$ cat config.mk
export PLATFORM = ihp-sg13g2
export DESIGN_NAME = ct_butterfly_stage
export DESIGN_NICKNAME = d
export VERILOG_FILES = /design/src/rtl/ct_butterfly_stage.sv
export SDC_FILE = /design/constraint.sdc
export NUM_CORES = 1
export LEC_CHECK = 0
export ABC_AREA = 1
export ABC_CLOCK_PERIOD_IN_PS = 2880
export BUFFER_PORTS_ARGS = -buffer_cell sg13g2_buf_2
export CAP_MARGIN = 25
export CORE_ASPECT_RATIO = 0.9
export CORE_MARGIN = 20
export CORE_UTILIZATION = 35
export DETAILED_ROUTE_END_ITERATION = 7
export PLACE_DENSITY_LB_ADDON = 0.12
export SLEW_MARGIN = 5
export SYNTH_ARGS = -nofsm -noshare
export SYNTH_HDL_FRONTEND = slang
export SYNTH_SLANG_ARGS = --single-unit
$ cat constraint.sdc
create_clock -name clk -period 2.88 [get_ports clk]
set_input_delay 0.576 -clock clk [delete_from_list [all_inputs] [get_ports clk]]
set_output_delay 0.576 -clock clk [all_outputs]
set_load 0.01 [all_outputs]
$ cat src/rtl/ct_butterfly_stage.sv
// ============================================================================
//  Module      : ct_butterfly_stage
//  Description : Modular Cooley-Tukey add/sub stage. Takes u and the reduced
//                product p, emits x = (u+p) mod q and y = (u-p) mod q through
//                a 2-stage valid/ready pipeline, and frames each NTT pass of
//                BFLY_COUNT butterflies with a pass_done pulse.
//  Revision    : 1.0 - initial release
// ============================================================================
`default_nettype none

`ifndef D_width
`define D_width 8
`endif

module ct_butterfly_stage #(
  parameter int DATA_WIDTH = `D_width,
  parameter int BFLY_COUNT = 16,
  parameter int CNT_WIDTH  = (BFLY_COUNT > 1) ? $clog2(BFLY_COUNT) : 1
) (
  input  logic                  clk,
  input  logic                  rst,        // asynchronous, active low
  input  logic                  start,
  input  logic [DATA_WIDTH-1:0] modulus,
  input  logic                  in_valid,
  output logic                  in_ready,
  input  logic [DATA_WIDTH-1:0] u,
  input  logic [DATA_WIDTH-1:0] p,
  output logic                  out_valid,
  input  logic                  out_ready,
  output logic [DATA_WIDTH-1:0] x,
  output logic [DATA_WIDTH-1:0] y,
  output logic [CNT_WIDTH-1:0]  bfly_idx,
  output logic                  pass_done
);

  localparam logic [CNT_WIDTH-1:0] c_last_idx = CNT_WIDTH'(BFLY_COUNT - 1);

  typedef enum logic [1:0] {
    S_IDLE  = 2'd0,
    S_RUN   = 2'd1,
    S_DRAIN = 2'd2,
    S_DONE  = 2'd3
  } state_t;

  state_t                r_state;
  state_t                w_state_nxt;
  logic                  w_start_ok;

  logic [DATA_WIDTH-1:0] r_q;
  logic [CNT_WIDTH-1:0]  r_in_cnt;
  logic [CNT_WIDTH-1:0]  r_out_cnt;

  logic                  r_s1_valid;
  logic [DATA_WIDTH:0]   r_s1_sum;
  logic [DATA_WIDTH:0]   r_s1_dif;

  logic                  r_s2_valid;
  logic [DATA_WIDTH-1:0] r_x;
  logic [DATA_WIDTH-1:0] r_y;
  logic                  r_pass_done;

  logic                  w_s2_adv;
  logic                  w_s1_adv;
  logic                  w_in_hs;
  logic                  w_out_hs;
  logic [DATA_WIDTH-1:0] w_x_nxt;
  logic [DATA_WIDTH-1:0] w_y_nxt;

  // Pipeline advance: a stage may load when it is empty or its content leaves.
  assign w_s2_adv  = !r_s2_valid || out_ready;
  assign w_s1_adv  = !r_s1_valid || w_s2_adv;
  assign in_ready  = (r_state == S_RUN) && w_s1_adv;
  assign w_in_hs   = in_valid && in_ready;
  assign w_out_hs  = r_s2_valid && out_ready;

  assign out_valid = r_s2_valid;
  assign x         = r_x;
  assign y         = r_y;
  // The output counter only moves on an output handshake, so it names the
  // butterfly sitting in stage 2 and stays stable during a stall.
  assign bfly_idx  = r_out_cnt;
  assign pass_done = r_pass_done;

  // Final conditional correction; truncated arithmetic gives the right low bits.
  assign w_x_nxt = (r_s1_sum >= {1'b0, r_q}) ? (r_s1_sum[DATA_WIDTH-1:0] - r_q)
                                             : r_s1_sum[DATA_WIDTH-1:0];
  assign w_y_nxt = r_s1_dif[DATA_WIDTH] ? (r_s1_dif[DATA_WIDTH-1:0] + r_q)
                                        : r_s1_dif[DATA_WIDTH-1:0];

  // Pass-framing FSM next-state logic.
  always_comb begin
    w_state_nxt = r_state;
    w_start_ok  = 1'b0;
    case (r_state)
      S_IDLE: begin
        if (start) begin
          w_start_ok  = 1'b1;
          w_state_nxt = S_RUN;
        end
      end
      S_RUN: begin
        if (w_in_hs && (r_in_cnt == c_last_idx)) begin
          w_state_nxt = S_DRAIN;
        end
      end
      S_DRAIN: begin
        if (w_out_hs && (r_out_cnt == c_last_idx)) begin
          w_state_nxt = S_DONE;
        end
      end
      S_DONE:  w_state_nxt = S_IDLE;
      default: w_state_nxt = S_IDLE;
    endcase
  end

  // State register; pass_done is registered so it is high exactly in DONE.
  always_ff @(posedge clk or negedge rst) begin
    if (!rst) begin
      r_state     <= S_IDLE;
      r_pass_done <= 1'b0;
    end else begin
      r_state     <= w_state_nxt;
      r_pass_done <= (w_state_nxt == S_DONE);
    end
  end

  // Modulus latch and butterfly counters, re-armed by an accepted start.
  always_ff @(posedge clk or negedge rst) begin
    if (!rst) begin
      r_q       <= '0;
      r_in_cnt  <= '0;
      r_out_cnt <= '0;
    end else if (w_start_ok) begin
      r_q       <= modulus;
      r_in_cnt  <= '0;
      r_out_cnt <= '0;
    end else begin
      if (w_in_hs) begin
        r_in_cnt <= (r_in_cnt == c_last_idx) ? '0 : r_in_cnt + 1'b1;
      end
      if (w_out_hs) begin
        r_out_cnt <= (r_out_cnt == c_last_idx) ? '0 : r_out_cnt + 1'b1;
      end
    end
  end

  // Stage 1: raw sum and signed difference, one bit wider than the operands.
  always_ff @(posedge clk or negedge rst) begin
    if (!rst) begin
      r_s1_valid <= 1'b0;
      r_s1_sum   <= '0;
      r_s1_dif   <= '0;
    end else if (w_s1_adv) begin
      r_s1_valid <= w_in_hs;
      if (w_in_hs) begin
        r_s1_sum <= {1'b0, u} + {1'b0, p};
        r_s1_dif <= {1'b0, u} - {1'b0, p};
      end
    end
  end

  // Stage 2: modular correction into the output registers.
  always_ff @(posedge clk or negedge rst) begin
    if (!rst) begin
      r_s2_valid <= 1'b0;
      r_x        <= '0;
      r_y        <= '0;
    end else if (w_s2_adv) begin
      r_s2_valid <= r_s1_valid;
      if (r_s1_valid) begin
        r_x <= w_x_nxt;
        r_y <= w_y_nxt;
      end
    end
  end

endmodule

`default_nettype wire

After elaboration in Yosys (flattened, before gate mapping). Index checks and enable logic that the tools add are counted.

$add $sub $neg: 6. Magnitude comparators: 1. Equality and inequality tests: 6. Multiplexer cells: 14. Reduce and logical (&&, ||, !) cells: 14.

Operators by type and width (number): $mux W4 (6); $mux W8 (2); $add A8 B8 Y9 (1); $ge A9 B8 Y1 (1); $sub A8 B8 Y9 (1); $add A4 B1 Y4 const B (2); $add A8 B8 Y8 (1); $eq A4 B4 Y1 const B (2); $pmux W2 S4 (1); $sub A8 B8 Y8 (1); $eq A2 B2 Y1 const B (3); $mux W2 (3); $logic_and A1 B1 Y1 (5); $reduce_and A2 Y1 (2); $reduce_bool A2 Y1 (2); $eq A2 B1 Y1 const B (1); $logic_not A1 Y1 (2); $logic_not A2 Y1 (1); $logic_or A1 B1 Y1 (2); $mux W1 (2).

Register bits: 55.

Logic depth before layout (Yosys ltp). Gate-level depths: netlist (run 1).

Depth in word-level cells: 9. Depth in mapped cells: 17.

Worst setup path after synthesis (run 1). OpenSTA, ideal clock, no wires.

Path type: input to register. Start point: input port u[1]. End point: register r_s1_sum[7]. Arrival: 1.561 ns. Path slack: 1.199 ns. Cell stages on the path: 15. Buffers on the path: 0. Cells stage by stage: xnor2_1 > o21ai_1 > nand2_1 > o21ai_1 > nand2_1 > o21ai_1 > nand2_1 > o21ai_1 > nand2_2 > nand2_2 > nand2_2 > nand2_2 > nand2b_2 > nand3_1 > nand2_1.

Longest elaborated chain between the ends: 1.

RTL lines: start: declaration (line 26) `input logic [DATA_WIDTH-1:0] u,`; $add A8 B8 Y9 (line 156) `r_s1_sum <= {1'b0, u} + {1'b0, p};`; end signal: assignment (line 156); end: declaration (line 54) `logic [DATA_WIDTH:0] r_s1_sum;`.

Every way passes these cells. A chain may end at the register's enable or synchronous reset.

Final worst setup path (run 1).
Start point: input port out_ready. End point: register r_state[0].

Longest elaborated chain between the ends: 7. Elaborated cells on any way between the ends: 10. Those cells by class: mux (3); reduce/logical (7).

RTL lines: start: declaration (line 29) `input logic out_ready,`; $logic_or A1 B1 Y1 (line 70) `assign w_s2_adv = !r_s2_valid || out_ready;`; $logic_or A1 B1 Y1 (line 71) `assign w_s1_adv = !r_s1_valid || w_s2_adv;`; $logic_and A1 B1 Y1 (line 72) `assign in_ready = (r_state == S_RUN) && w_s1_adv;`; $logic_and A1 B1 Y1 (line 73) `assign w_in_hs = in_valid && in_ready;`; $logic_and A1 B1 Y1 (line 102) `if (w_in_hs && (r_in_cnt == c_last_idx)) begin`; $mux W2 (line 102); $pmux W2 S4 * (line 94) `case (r_state)`; via w_state_nxt[0] (line 46) `state_t w_state_nxt;`; end signal: assignment (line 122) `r_state <= w_state_nxt;`; end: declaration (line 45) `state_t r_state;`.

The timed path passes the listed nets; every way through them passes the cells marked *.

==> metrics.yaml, run 1 <==
power:
  p_total_mw: 2.945
  p_comb_share_pct: 36.0
  p_int_mw: 2.025
  pwr-share-clk_pct: 9.3
  seqPwrFrac_pct: 54.7
  p_switching_mw: 0.9198
  peakVddDrop_v: 0.003824
  leakagePower_nw: 575.1
  powerDensity_nw_per_um2: 473.5
  sw_frac_of_total_pct: 31.23
final_layout:
  final_nets: 475
  multi_input_area_um2: 2604
  layout_commonest_cell: "nand2_1"
  final_cell_mix: "nand2_1 (74), dfrbpq_1 (54), buf_2 (51)"
  n_antenna_cell: 0
  n_fill_cell: 967
  synthToLayoutAreaGrowth_pct: 11.73
  fin_util_pct: 41.40
  seqCellArea_um2: 2645
  post_route_cells_drive_above_1_share_pct: 18.83
floorplan:
  dieArea_um2: 27610
  core.rowCount: 30
  nWellTaps: 0
  die_x_um: 172.9
  dieHeight_um: 159.6
  ios: 52
  start_util_pct: 37.05
  core_area_um2: 15020
outcome:
  status: "finished, final reports clean"
sta:
  maxSlewViolCount: 0
  relSlewSlack_pct: 89.93
  setup_viol_count_final: 0
  clock_skew_ps: 4.039
  hold_violations: 0
  post-route-period-util_pct: 58.97
  setup_tns_ps: 0
  rsz0062_at_grt: "no"
  worst_pin_slew_ps: 252.4
  drv_fanout: 0
  min_period_ps: 1698
  max_clock_freq_ghz: 0.5888
global_route:
  overflow: 0
  antenna_found_initial: 0
  gr-usage-all-layers_pct: 4.901
  grt_pass1_vias: 2646
  grt_pass1_wl_um: 15570
  grt_max_degree: 9
clock_network:
  cts.path.max_buffers: 2
  hold_buffers: 0
  cts.sinks: 54
  cts_setup_buffers: 0
  cts_tree: "done"
  cts_buffers: 9
  path_clk_slew_ps: 50
  worstSkewPairLatency_ps: 230
  clockRootBuffer: "buf_4"
  cts-resized-gates: 0
  cts_max_level: 3
worst_setup_path:
  timing.rr.start: "r_s1_sum[0]$_DFFE_PN0P_"
  cpMostUsedCell: "nand2_1"
  startpoint: "out_ready"
  worst_path_largest_cell_delay_ps: 240
  crit_arrival_ps: 1820
  worstPathMaxFanout: 7
  critPathLaunchType: "input pin"
  end_kind: "flop"
  path_cells: "buf_2 -> nand2b_1 -> nor2_1 -> nor3_1 -> nand2_1 -> nor2b_1 -> nand2_1 -> inv_1 -> nand2_1 -> inv_1 -> nand2_1 -> nand3_1 -> nand3b_1"
  required_ps: 3000
  crit_family: "simple AND/OR/NAND/NOR gates"
  critPathSlowestCell: "nand2_1"
  crit_buf_inv: 3
  worst-setup-path-type: "input pin to flop"
yosys:
  avgSynthCellArea_um2: 14.80
  ys_seq_elements: 54
  ys_seq_area_share_pct: 47.52
  syn_nets: 405
  yosysUniqueCellTypes: 26
  syn_area_um2: 5567
  yosys_warnings: 1
  syn_inst: 376
drt:
  wl_metal2_um: 4837
  drt-total-wl_um: 9624
  drtAntennaViolNets: 0
  drtPass1Iterations: 4
  drt_iter0_drc: 98
  wl_per_cell_um: 21.58
  drcViolationCount: 0
  top_layer_used: "Metal4"
  viasPerCell: 5.464
  vias: 2437
  dr_wl_metal4_um: 31
  routed-wl-metal3_um: 4755
job:
  cap_violations: 0
placed_design:
  io_buffers: 51
  hpwl_um: 7873
  place_congestion: 0.4904
hold_path:
  hold_class: "flop to flop"
  worstHoldStart: "x[1]$_DFFE_PN0P_"
-- synth_stat cells, drive strengths merged --
| cell | instances | area share, % |
|---|---|---|
| buf | 9 | 1.3 |
| o21ai | 30 | 4.9 |
| mux2 | 5 | 1.6 |
| dfrbpq | 54 | 48 |
| nand3b | 1 | 0.23 |
| nor3 | 9 | 1.5 |
| nor2 | 26 | 3.5 |
| a22oi | 4 | 0.78 |
| nand2 | 88 | 12 |
| a21o | 1 | 0.23 |
| xor2 | 6 | 1.6 |
| xnor2 | 33 | 8.6 |
| a21oi | 39 | 6.8 |
| nand2b | 9 | 1.6 |
| nor2b | 6 | 0.98 |
| nand4 | 1 | 0.20 |
| inv | 43 | 4.4 |
| nand3 | 12 | 2.0 |
-- worst register-to-register path: cells and delay by family, from the launching register on --
kind	cells	stage delay [ps]
buffers and inverters	2	250
DFF	1	240
AOI/OAI and AO/OA	2	190
and+or+nand+nor	13	880
-- logic make-up after synthesis --
group / share of synthesized area [%]
DFF: 47.52
buffers and inverters: 5.704
muxes: 1.630
xor gates and xnor gates: 10.17
and+or+nand+nor: 22.23
AOI/OAI and AO/OA: 12.74
-- through the flow --
stage	setup WS [ps]	area, um^2	cells	hold WS (ps)
after CTS	1202	6220	446	297.4
final	1182	6220	446	295.2
after floorplan	1199	5567	376	272.3
after global placement	956.3	6078	435	279.3
after global routing	1005	6220	446	314.2
after detailed placement	946.9	6078	435	282.6
-- power by group through the flow --
stage	clock network, mW	logic [mW]	registers (mW)
2_1_floorplan	0	0.798	1.60
6_report	0.275	1.06	1.61
5_1_grt	0.311	1.21	1.65
4_1_cts	0.286	1.08	1.62
3_3_place_gp	0	1.06	1.63
3_5_place_dp	0	1.07	1.64
-- state kept, by name, indices dropped and copies added (netlist names) --
register and flops:
bfly_idx 4, y 8, x 8, pass_done 1, r_state 2, r_q 8
r_in_cnt 4, r_s1_sum 9, r_s1_valid 1, out_valid 1, r_s1_dif 8
-- path summary, 6_finish.rpt --
kind / slack (ps) / to / cells past startpoint
setup / recovery: 1180 / r_state[0]$_DFF_PN0_ / 13
hold / removal: 300 / x[1]$_DFFE_PN0P_ / 2
setup reg to reg: 1230 / x[0]$_DFFE_PN0P_ / 17
hold reg to reg: 300 / x[1]$_DFFE_PN0P_ / 2
max in group asynchronous: 1740 / r_s1_dif[7]$_DFFE_PN0P_ / 3
min in group asynchronous: 590 / r_q[1]$_DFFE_PN0P_ / 1
-- metal layers --
metal	up-vias	track usage, %
Metal1	1384	-
Metal2	1044	11.12
Metal3	9	8.730
Metal4	0	0
Metal5	-	0
-- final cells by class --
| type | count | share of cell area, % |
|---|---|---|
| Clock inverter | 2 | 0.1750 |
| Timing Repair Buffer | 68 | 9.422 |
| Clock buffer | 9 | 2.100 |
| Multi-Input combinational cell | 270 | 41.86 |
| Inverter | 43 | 3.909 |
| Sequential cell | 54 | 42.53 |
Power figures use the tool's default switching activity.
==> inputs of run 2 (changes only) <==
Settings changed: ABC_CLOCK_PERIOD_IN_PS 2880 to 1400.
Clock period 2.88 ns to 1.4 ns, I/O delays scaled along.
==> run 2 against run 1 <==
Against the previous run: the run now ends with negative setup slack unresolved; routed wire length increased by 9.2%; register-to-register slack got worse by 1200 ps; clock power up 110%; via count grew 8.9%; global-route usage rose by 0.42 points; total power rose by 130%; utilization increased by 4.0 points; combinational power grew to 2.6 times the previous value; first-iteration DRC count down 4.1%; critical path type is now flop to flop; critical endpoint is now x[6]$_DFFE_PN0P_; largest cell class is now multi-input gates; highest routed layer unchanged.
==> metrics.yaml, run 2 (synthesis results as in run 1) <==
worst_setup_path:
  critPathLaunchType: "flop"
  r2r-end: "x[6]$_DFFE_PN0P_"
  reg2reg_slack_ps: -10  # -1240 ps
  required_ps: 1520  # -1480 ps
  worst-r2r-cell-count: 15  # -2
  end_kind: "flop"
  timing.rr.start: "r_s1_sum[0]$_DFFE_PN0P_"
  startpoint: "r_s1_sum[0]$_DFFE_PN0P_"
  worstPathMaxFanout: 4  # -3
  crit_arrival_ps: 1530  # -290 ps
  crit_end: "x[6]$_DFFE_PN0P_"
  worst-setup-path-type: "flop to flop"
floorplan:
  die_x_um: 172.9  # unchanged
  ios: 52  # unchanged
  nWellTaps: 0  # unchanged
  dieArea_um2: 27610  # unchanged
  start_util_pct: 37.05  # unchanged
  core.rowCount: 30  # unchanged
  core_area_um2: 15020  # unchanged
  dieHeight_um: 159.6  # unchanged
global_route:
  overflow: 0  # unchanged
  grt_max_degree: 9  # unchanged
  grt_pass1_vias: 2817  # +6.5%
  grt_pass1_wl_um: 16910  # +8.6%
  gr-usage-all-layers_pct: 5.318  # +0.42 points
  antenna_found_initial: 0  # unchanged
final_layout:
  n_fill_cell: 970  # +0.31%
  post_route_cells_drive_above_1_share_pct: 22.31  # +3.5 points
  multi_input_area_um2: 2684  # +3.1%
  finish.instance_area_um2: 6824  # +9.7%
  n_antenna_cell: 0  # unchanged
  largest_reg_flops: 9  # unchanged
  final_cell_mix: "buf_1 (75), nand2_1 (60), buf_2 (55)"
  final_nets: 540  # +14%
  seqCellArea_um2: 2651  # +0.21%
  synthToLayoutAreaGrowth_pct: 22.59
  regMostFlops: "r_s1_sum"
  layout_commonest_cell: "buf_1"
clock_network:
  path_clk_slew_ps: 50  # about the same
  cts.sinks: 54  # unchanged
  cts_buffers: 9  # unchanged
  clockRootBuffer: "buf_4"
  cts.path.max_buffers: 2  # unchanged
  cts_max_level: 3  # unchanged
  cts_tree: "done"
  worstSkewPairLatency_ps: 240  # about the same
  hold_buffers: 0  # unchanged
sta:
  worst_pin_slew_ps: 240.8  # -11.61 ps
  drv_fanout: 0  # unchanged
  clock_skew_ps: 4.857  # +0.8180 ps
  hold_violations: 0  # unchanged
  finalWorstSetupSlack_ps: -10.09  # -1192 ps
  setup_tns_ps: -10.25  # -10.25 ps
  setup_viol_count_final: 2  # +2
  post-route-period-util_pct: 100.7
  max_clock_freq_ghz: 0.7092
  rsz0062_at_grt: "yes"
  fin_hold_ws_ps: 225.0  # -70.18 ps
  min_period_ps: 1410
  relSlewSlack_pct: 90.40  # +0.46 points
  maxSlewViolCount: 0  # unchanged
power:
  powerDensity_nw_per_um2: 975.2  # +110%
  leakagePower_nw: 537.3  # -6.6%
  peakVddDrop_v: 0.01978  # +420%
placed_design:
  dpl-instance-area_um2: 6514  # +7.2%
  io_buffers: 51  # unchanged
  place_congestion: 0.4915  # +0.22%
  hpwl_um: 8446  # +7.3%
drt:
  drt_iter0_drc: 94  # -4.1%
  drtAntennaViolNets: 0  # unchanged
  drtPass1Iterations: 4  # unchanged
  drcViolationCount: 0  # unchanged
  vias: 2655  # +8.9%
  viasPerCell: 5.196  # -4.9%
  drt-total-wl_um: 10510  # +9.2%
  wl_per_cell_um: 20.56  # -4.7%
outcome:
  status: "finished, violations left"
  violations: "negative setup slack"
hold_path:
  hold_class: "input pin to flop"
job:
  cap_violations: 0  # unchanged
## run 2: cell types whose count changed in the layout (fill, tap and decap cells not counted), moves of 2 or more
| cell | before | now |
|---|---|---|
| a21oi_1 | 34 | 30 |
| a21oi_2 | 5 | 9 |
| nand2_2 | 14 | 28 |
| buf_1 | 17 | 75 |
| buf_2 | 51 | 55 |
| buf_8 | 0 | 2 |
| dfrbpq_1 | 54 | 51 |
| dfrbpq_2 | 0 | 3 |
| nand2_1 | 74 | 60 |
## run 2: per-stage QoR
step	util [%]	worst slack, ps	total power [mW]	cells
after floorplan	-	15.11	4.928	376
after global placement	43.36	-33.06	5.832	491
after detailed placement	43.36	-42.54	5.880	491
after CTS	44.34	-13.56	6.470	502
after global routing	45.42	-151.6	7.153	511
final	45.42	-10.09	6.655	511
## run 2: worst min path at each step
| stage | startpoint | end | cells past startpoint |
|---|---|---|---|
| after global placement | x[6]$_DFFE_PN0P_ | x[6]$_DFFE_PN0P_ | 2 |
| after floorplan | r_state[0]$_DFF_PN0_ | pass_done$_DFF_PN0_ | 1 |
| after CTS | modulus[7] | r_q[7]$_DFFE_PN0P_ | 3 |
| after global routing | modulus[7] | r_q[7]$_DFFE_PN0P_ | 3 |
| final | modulus[7] | r_q[7]$_DFFE_PN0P_ | 3 |
| after detailed placement | y[0]$_DFFE_PN0P_ | y[0]$_DFFE_PN0P_ | 2 |
## run 2: area by class of cell
| type | count | share of cell area (%) |
|---|---|---|
| timing repair buffer | 133 | 16.19 |
| clock buffer | 9 | 1.914 |
| multi-input combinational | 270 | 39.32 |
| inverter | 43 | 3.563 |
| clock inverter | 2 | 0.1595 |
| sequential | 54 | 38.85 |
## run 2: repair_timing
action                     CTS  global route
pin swaps                    0            10
setup endpoints to repair    9            10
gates resized for setup      3            22
setup buffers                0             9
## run 2: metal layers
metal   share of wire [%]  up-vias  routed length (um)  track usage [%]
Metal1                  -     1514                   -                -
Metal3                 48       12                5040            9.287
Metal5                  0        -                   0                0
Metal4               0.58        0                  61                0
Metal2                 51     1129                5406            12.31
## run 2: critical path, stage by stage, from the launching register on
cell and delay, ps:
dfrbpq_2 210, inv_4 30, nand2_2 50, a21oi_2 100, a21oi_2 80, nand2_2 40
nand2_2 60, nand2_2 40, nand2_2 50, nand2_2 40, nand3_1 90, nand3_1 80
nand2_2 110, buf_8 110, o21ai_1 130, nand2_1 80
## run 2: power by group
| group | internal [mW] | switching (mW) | total [mW] |
|---|---|---|---|
| Clock | 0.242 | 0.327 | 0.569 |
| Sequential | 2.97 | 0.339 | 3.31 |
| Combinational | 1.31 | 1.47 | 2.78 |
==> inputs of run 3 (changes only) <==
Settings changed: RECOVER_POWER set to 100.
==> run 3 against run 2 <==
Against the previous run: the run still ends with negative setup slack unresolved; first-iteration DRC count fell by 18%; combinational power fell by 2%; critical path depth rose by 4; total power fell by 0.75%; register-to-register slack barely moved; design area fell by 0.77%; maximum frequency fell by 0.20%; sequential power barely moved; routed wire length fell by 0.15%; die area did not move.
==> metrics.yaml, run 3 (synthesis results as in run 1) <==
sta:
  max_clock_freq_ghz: 0.7078  # -0.20%
  fin_hold_ws_ps: 224.4  # -0.5730 ps
  worst_pin_slew_ps: 239.4  # -1.472 ps
  clock_skew_ps: 4.849  # -0.007760 ps
  setup_viol_count_final: 3  # +1
  setup_tns_ps: -24.40  # -14.16 ps
  hold_violations: 0  # unchanged
  maxSlewViolCount: 0  # unchanged
  relSlewSlack_pct: 90.45  # about the same
  rsz0062_at_grt: "yes"
  finalWorstSetupSlack_ps: -12.88  # -2.787 ps
  drv_fanout: 0  # unchanged
  post-route-period-util_pct: 100.9  # +0.20 points
  min_period_ps: 1413  # +2.787 ps
clock_network:
  clockRootBuffer: "buf_4"
  hold_buffers: 0  # unchanged
  cts.path.max_buffers: 2  # unchanged
  cts_buffers: 9  # unchanged
  cts.sinks: 54  # unchanged
  worstSkewPairLatency_ps: 240  # about the same
  cts_tree: "done"
  path_clk_slew_ps: 50  # about the same
  cts_max_level: 3  # unchanged
hold_path:
  hold_class: "input pin to flop"
  holdPathStages: 3  # unchanged
floorplan:
  nWellTaps: 0  # unchanged
  die_x_um: 172.9  # unchanged
  dieHeight_um: 159.6  # unchanged
  dieArea_um2: 27610  # unchanged
  core_area_um2: 15020  # unchanged
  start_util_pct: 37.05  # unchanged
  ios: 52  # unchanged
  core.rowCount: 30  # unchanged
worst_setup_path:
  required_ps: 1520  # about the same
  cpMostUsedCell: "nand2_2"
  crit_family: "simple AND/OR/NAND/NOR gates"
  end_kind: "flop"
  critPathSlowestCell: "dfrbpq_2"
  worst-r2r-cell-count: 19  # +4
  worstPathMaxFanout: 4  # unchanged
  path_cells: "buf_1 -> buf_1 -> nand2_2 -> o21ai_1 -> nand2_1 -> nand2_2 -> nand2_2 -> nand2_2 -> nand2_1 -> nand2_2 -> nand2_2 -> nand2_2 -> nand2_2 -> nand2_1 -> nand2_2 -> nand3_1 -> nand2_1 -> nand3_1 -> nand2_1"
  worst-setup-path-type: "flop to flop"
  crit_buf_inv: 2  # unchanged
  worst_path_largest_cell_delay_ps: 210  # about the same
  critical_path_cell_count: 19  # +4
  crit_arrival_ps: 1530  # about the same
  critPathLaunchType: "flop"
final_layout:
  largest_reg_flops: 9  # unchanged
  synthToLayoutAreaGrowth_pct: 21.64
  n_antenna_cell: 0  # unchanged
  post_route_cells_drive_above_1_share_pct: 16.63  # -5.7 points
  final_cell_mix: "buf_1 (103), nand2_1 (60), dfrbpq_1 (51)"
  final_nets: 540  # unchanged
  layout_commonest_cell: "buf_1"
  finish.instance_area_um2: 6771  # -0.77%
  regMostFlops: "r_s1_sum"
drt:
  drtPass1Iterations: 4  # unchanged
  drtAntennaViolNets: 0  # unchanged
  viasPerCell: 5.231  # +0.68%
  drt-total-wl_um: 10490  # -0.15%
  wl_per_cell_um: 20.53  # -0.15%
  drt_iter0_drc: 77  # -18%
  drcViolationCount: 0  # unchanged
  vias: 2673  # +0.68%
placed_design:
  dpl-instance-area_um2: 6514  # unchanged
  place_congestion: 0.4915  # unchanged
  hpwl_um: 8446  # unchanged
  io_buffers: 51  # unchanged
outcome:
  violations: "negative setup slack"
  status: "finished, violations left"
power:
  peakVddDrop_v: 0.01771  # -10%
  powerDensity_nw_per_um2: 975.5  # about the same
  leakagePower_nw: 537.8  # +0.10%
global_route:
  gr-usage-all-layers_pct: 5.318  # unchanged
  grt_pass1_vias: 2817  # unchanged
  grt_max_degree: 9  # unchanged
  overflow: 0  # unchanged
  grt_pass1_wl_um: 16910  # unchanged
  antenna_found_initial: 0  # unchanged
job:
  cap_violations: 0  # unchanged
run 3: cell types whose count changed in the layout (fill, tap and decap cells not counted):
| cell | previous run | this run |
|---|---|---|
| buf_2 | 55 | 27 |
| inv_2 | 2 | 1 |
| inv_1 | 42 | 43 |
| buf_1 | 75 | 103 |
run 3: worst min-delay path: stages:
cell	delay [ps]
buf_2	50
nor2_1	30
a21oi_1	30
run 3: report_power, final:
part / switching [mW] / internal [mW] / total (mW)
clock: 0.328 / 0.242 / 0.570
sequential: 0.337 / 2.97 / 3.30
combinational: 1.47 / 1.26 / 2.73
run 3: layer usage:
metal	vias up	routed length [um]	global-route usage [%]
Metal1	1514	-	-
Metal4	0	55	0
Metal5	-	0	0
Metal2	1149	5391	12.31
Metal3	10	5045	9.287
run 3: final timing paths:
| check | from | to | slack, ps |
|---|---|---|---|
| max | r_q[1]$_DFFE_PN0P_ | y[7]$_DFFE_PN0P_ | -10 |
| min | modulus[7] | r_q[7]$_DFFE_PN0P_ | 220 |
| max reg2reg | r_q[1]$_DFFE_PN0P_ | y[7]$_DFFE_PN0P_ | -10 |
| min reg2reg | x[2]$_DFFE_PN0P_ | x[2]$_DFFE_PN0P_ | 290 |
| max in group asynchronous | rst | y[6]$_DFFE_PN0P_ | 550 |
| min in group asynchronous | rst | r_s1_dif[2]$_DFFE_PN0P_ | 320 |
run 3: metrics by stage:
step | power, mW | utilization (%) | worst slack [ps] | instances
CTS | 6.470 | 44.34 | -13.56 | 502
floorplan | 4.928 | - | 15.11 | 376
finish | 6.605 | 45.07 | -12.88 | 511
detailed placement | 5.880 | 43.36 | -42.54 | 491
global placement | 5.832 | 43.36 | -33.06 | 491
global route | 7.094 | 45.07 | -151.6 | 511
run 3: what timing repair did:
action | in CTS | in global routing
setup buffers | 0 | 9
pin swaps | 0 | 10
gates resized for setup | 3 | 22
gates cloned | 0 | 0
endpoints found under the setup margin | 9 | 10
run 3: final cells by class:
class	instances	area [um^2]
clock buffers	9	130.6
fillers	973	8252
repair buffers	133	1054
multi-input cells	270	2684
inverters	43	241.3
clock inverters	2	10.89
flip-flops and latches	54	2651
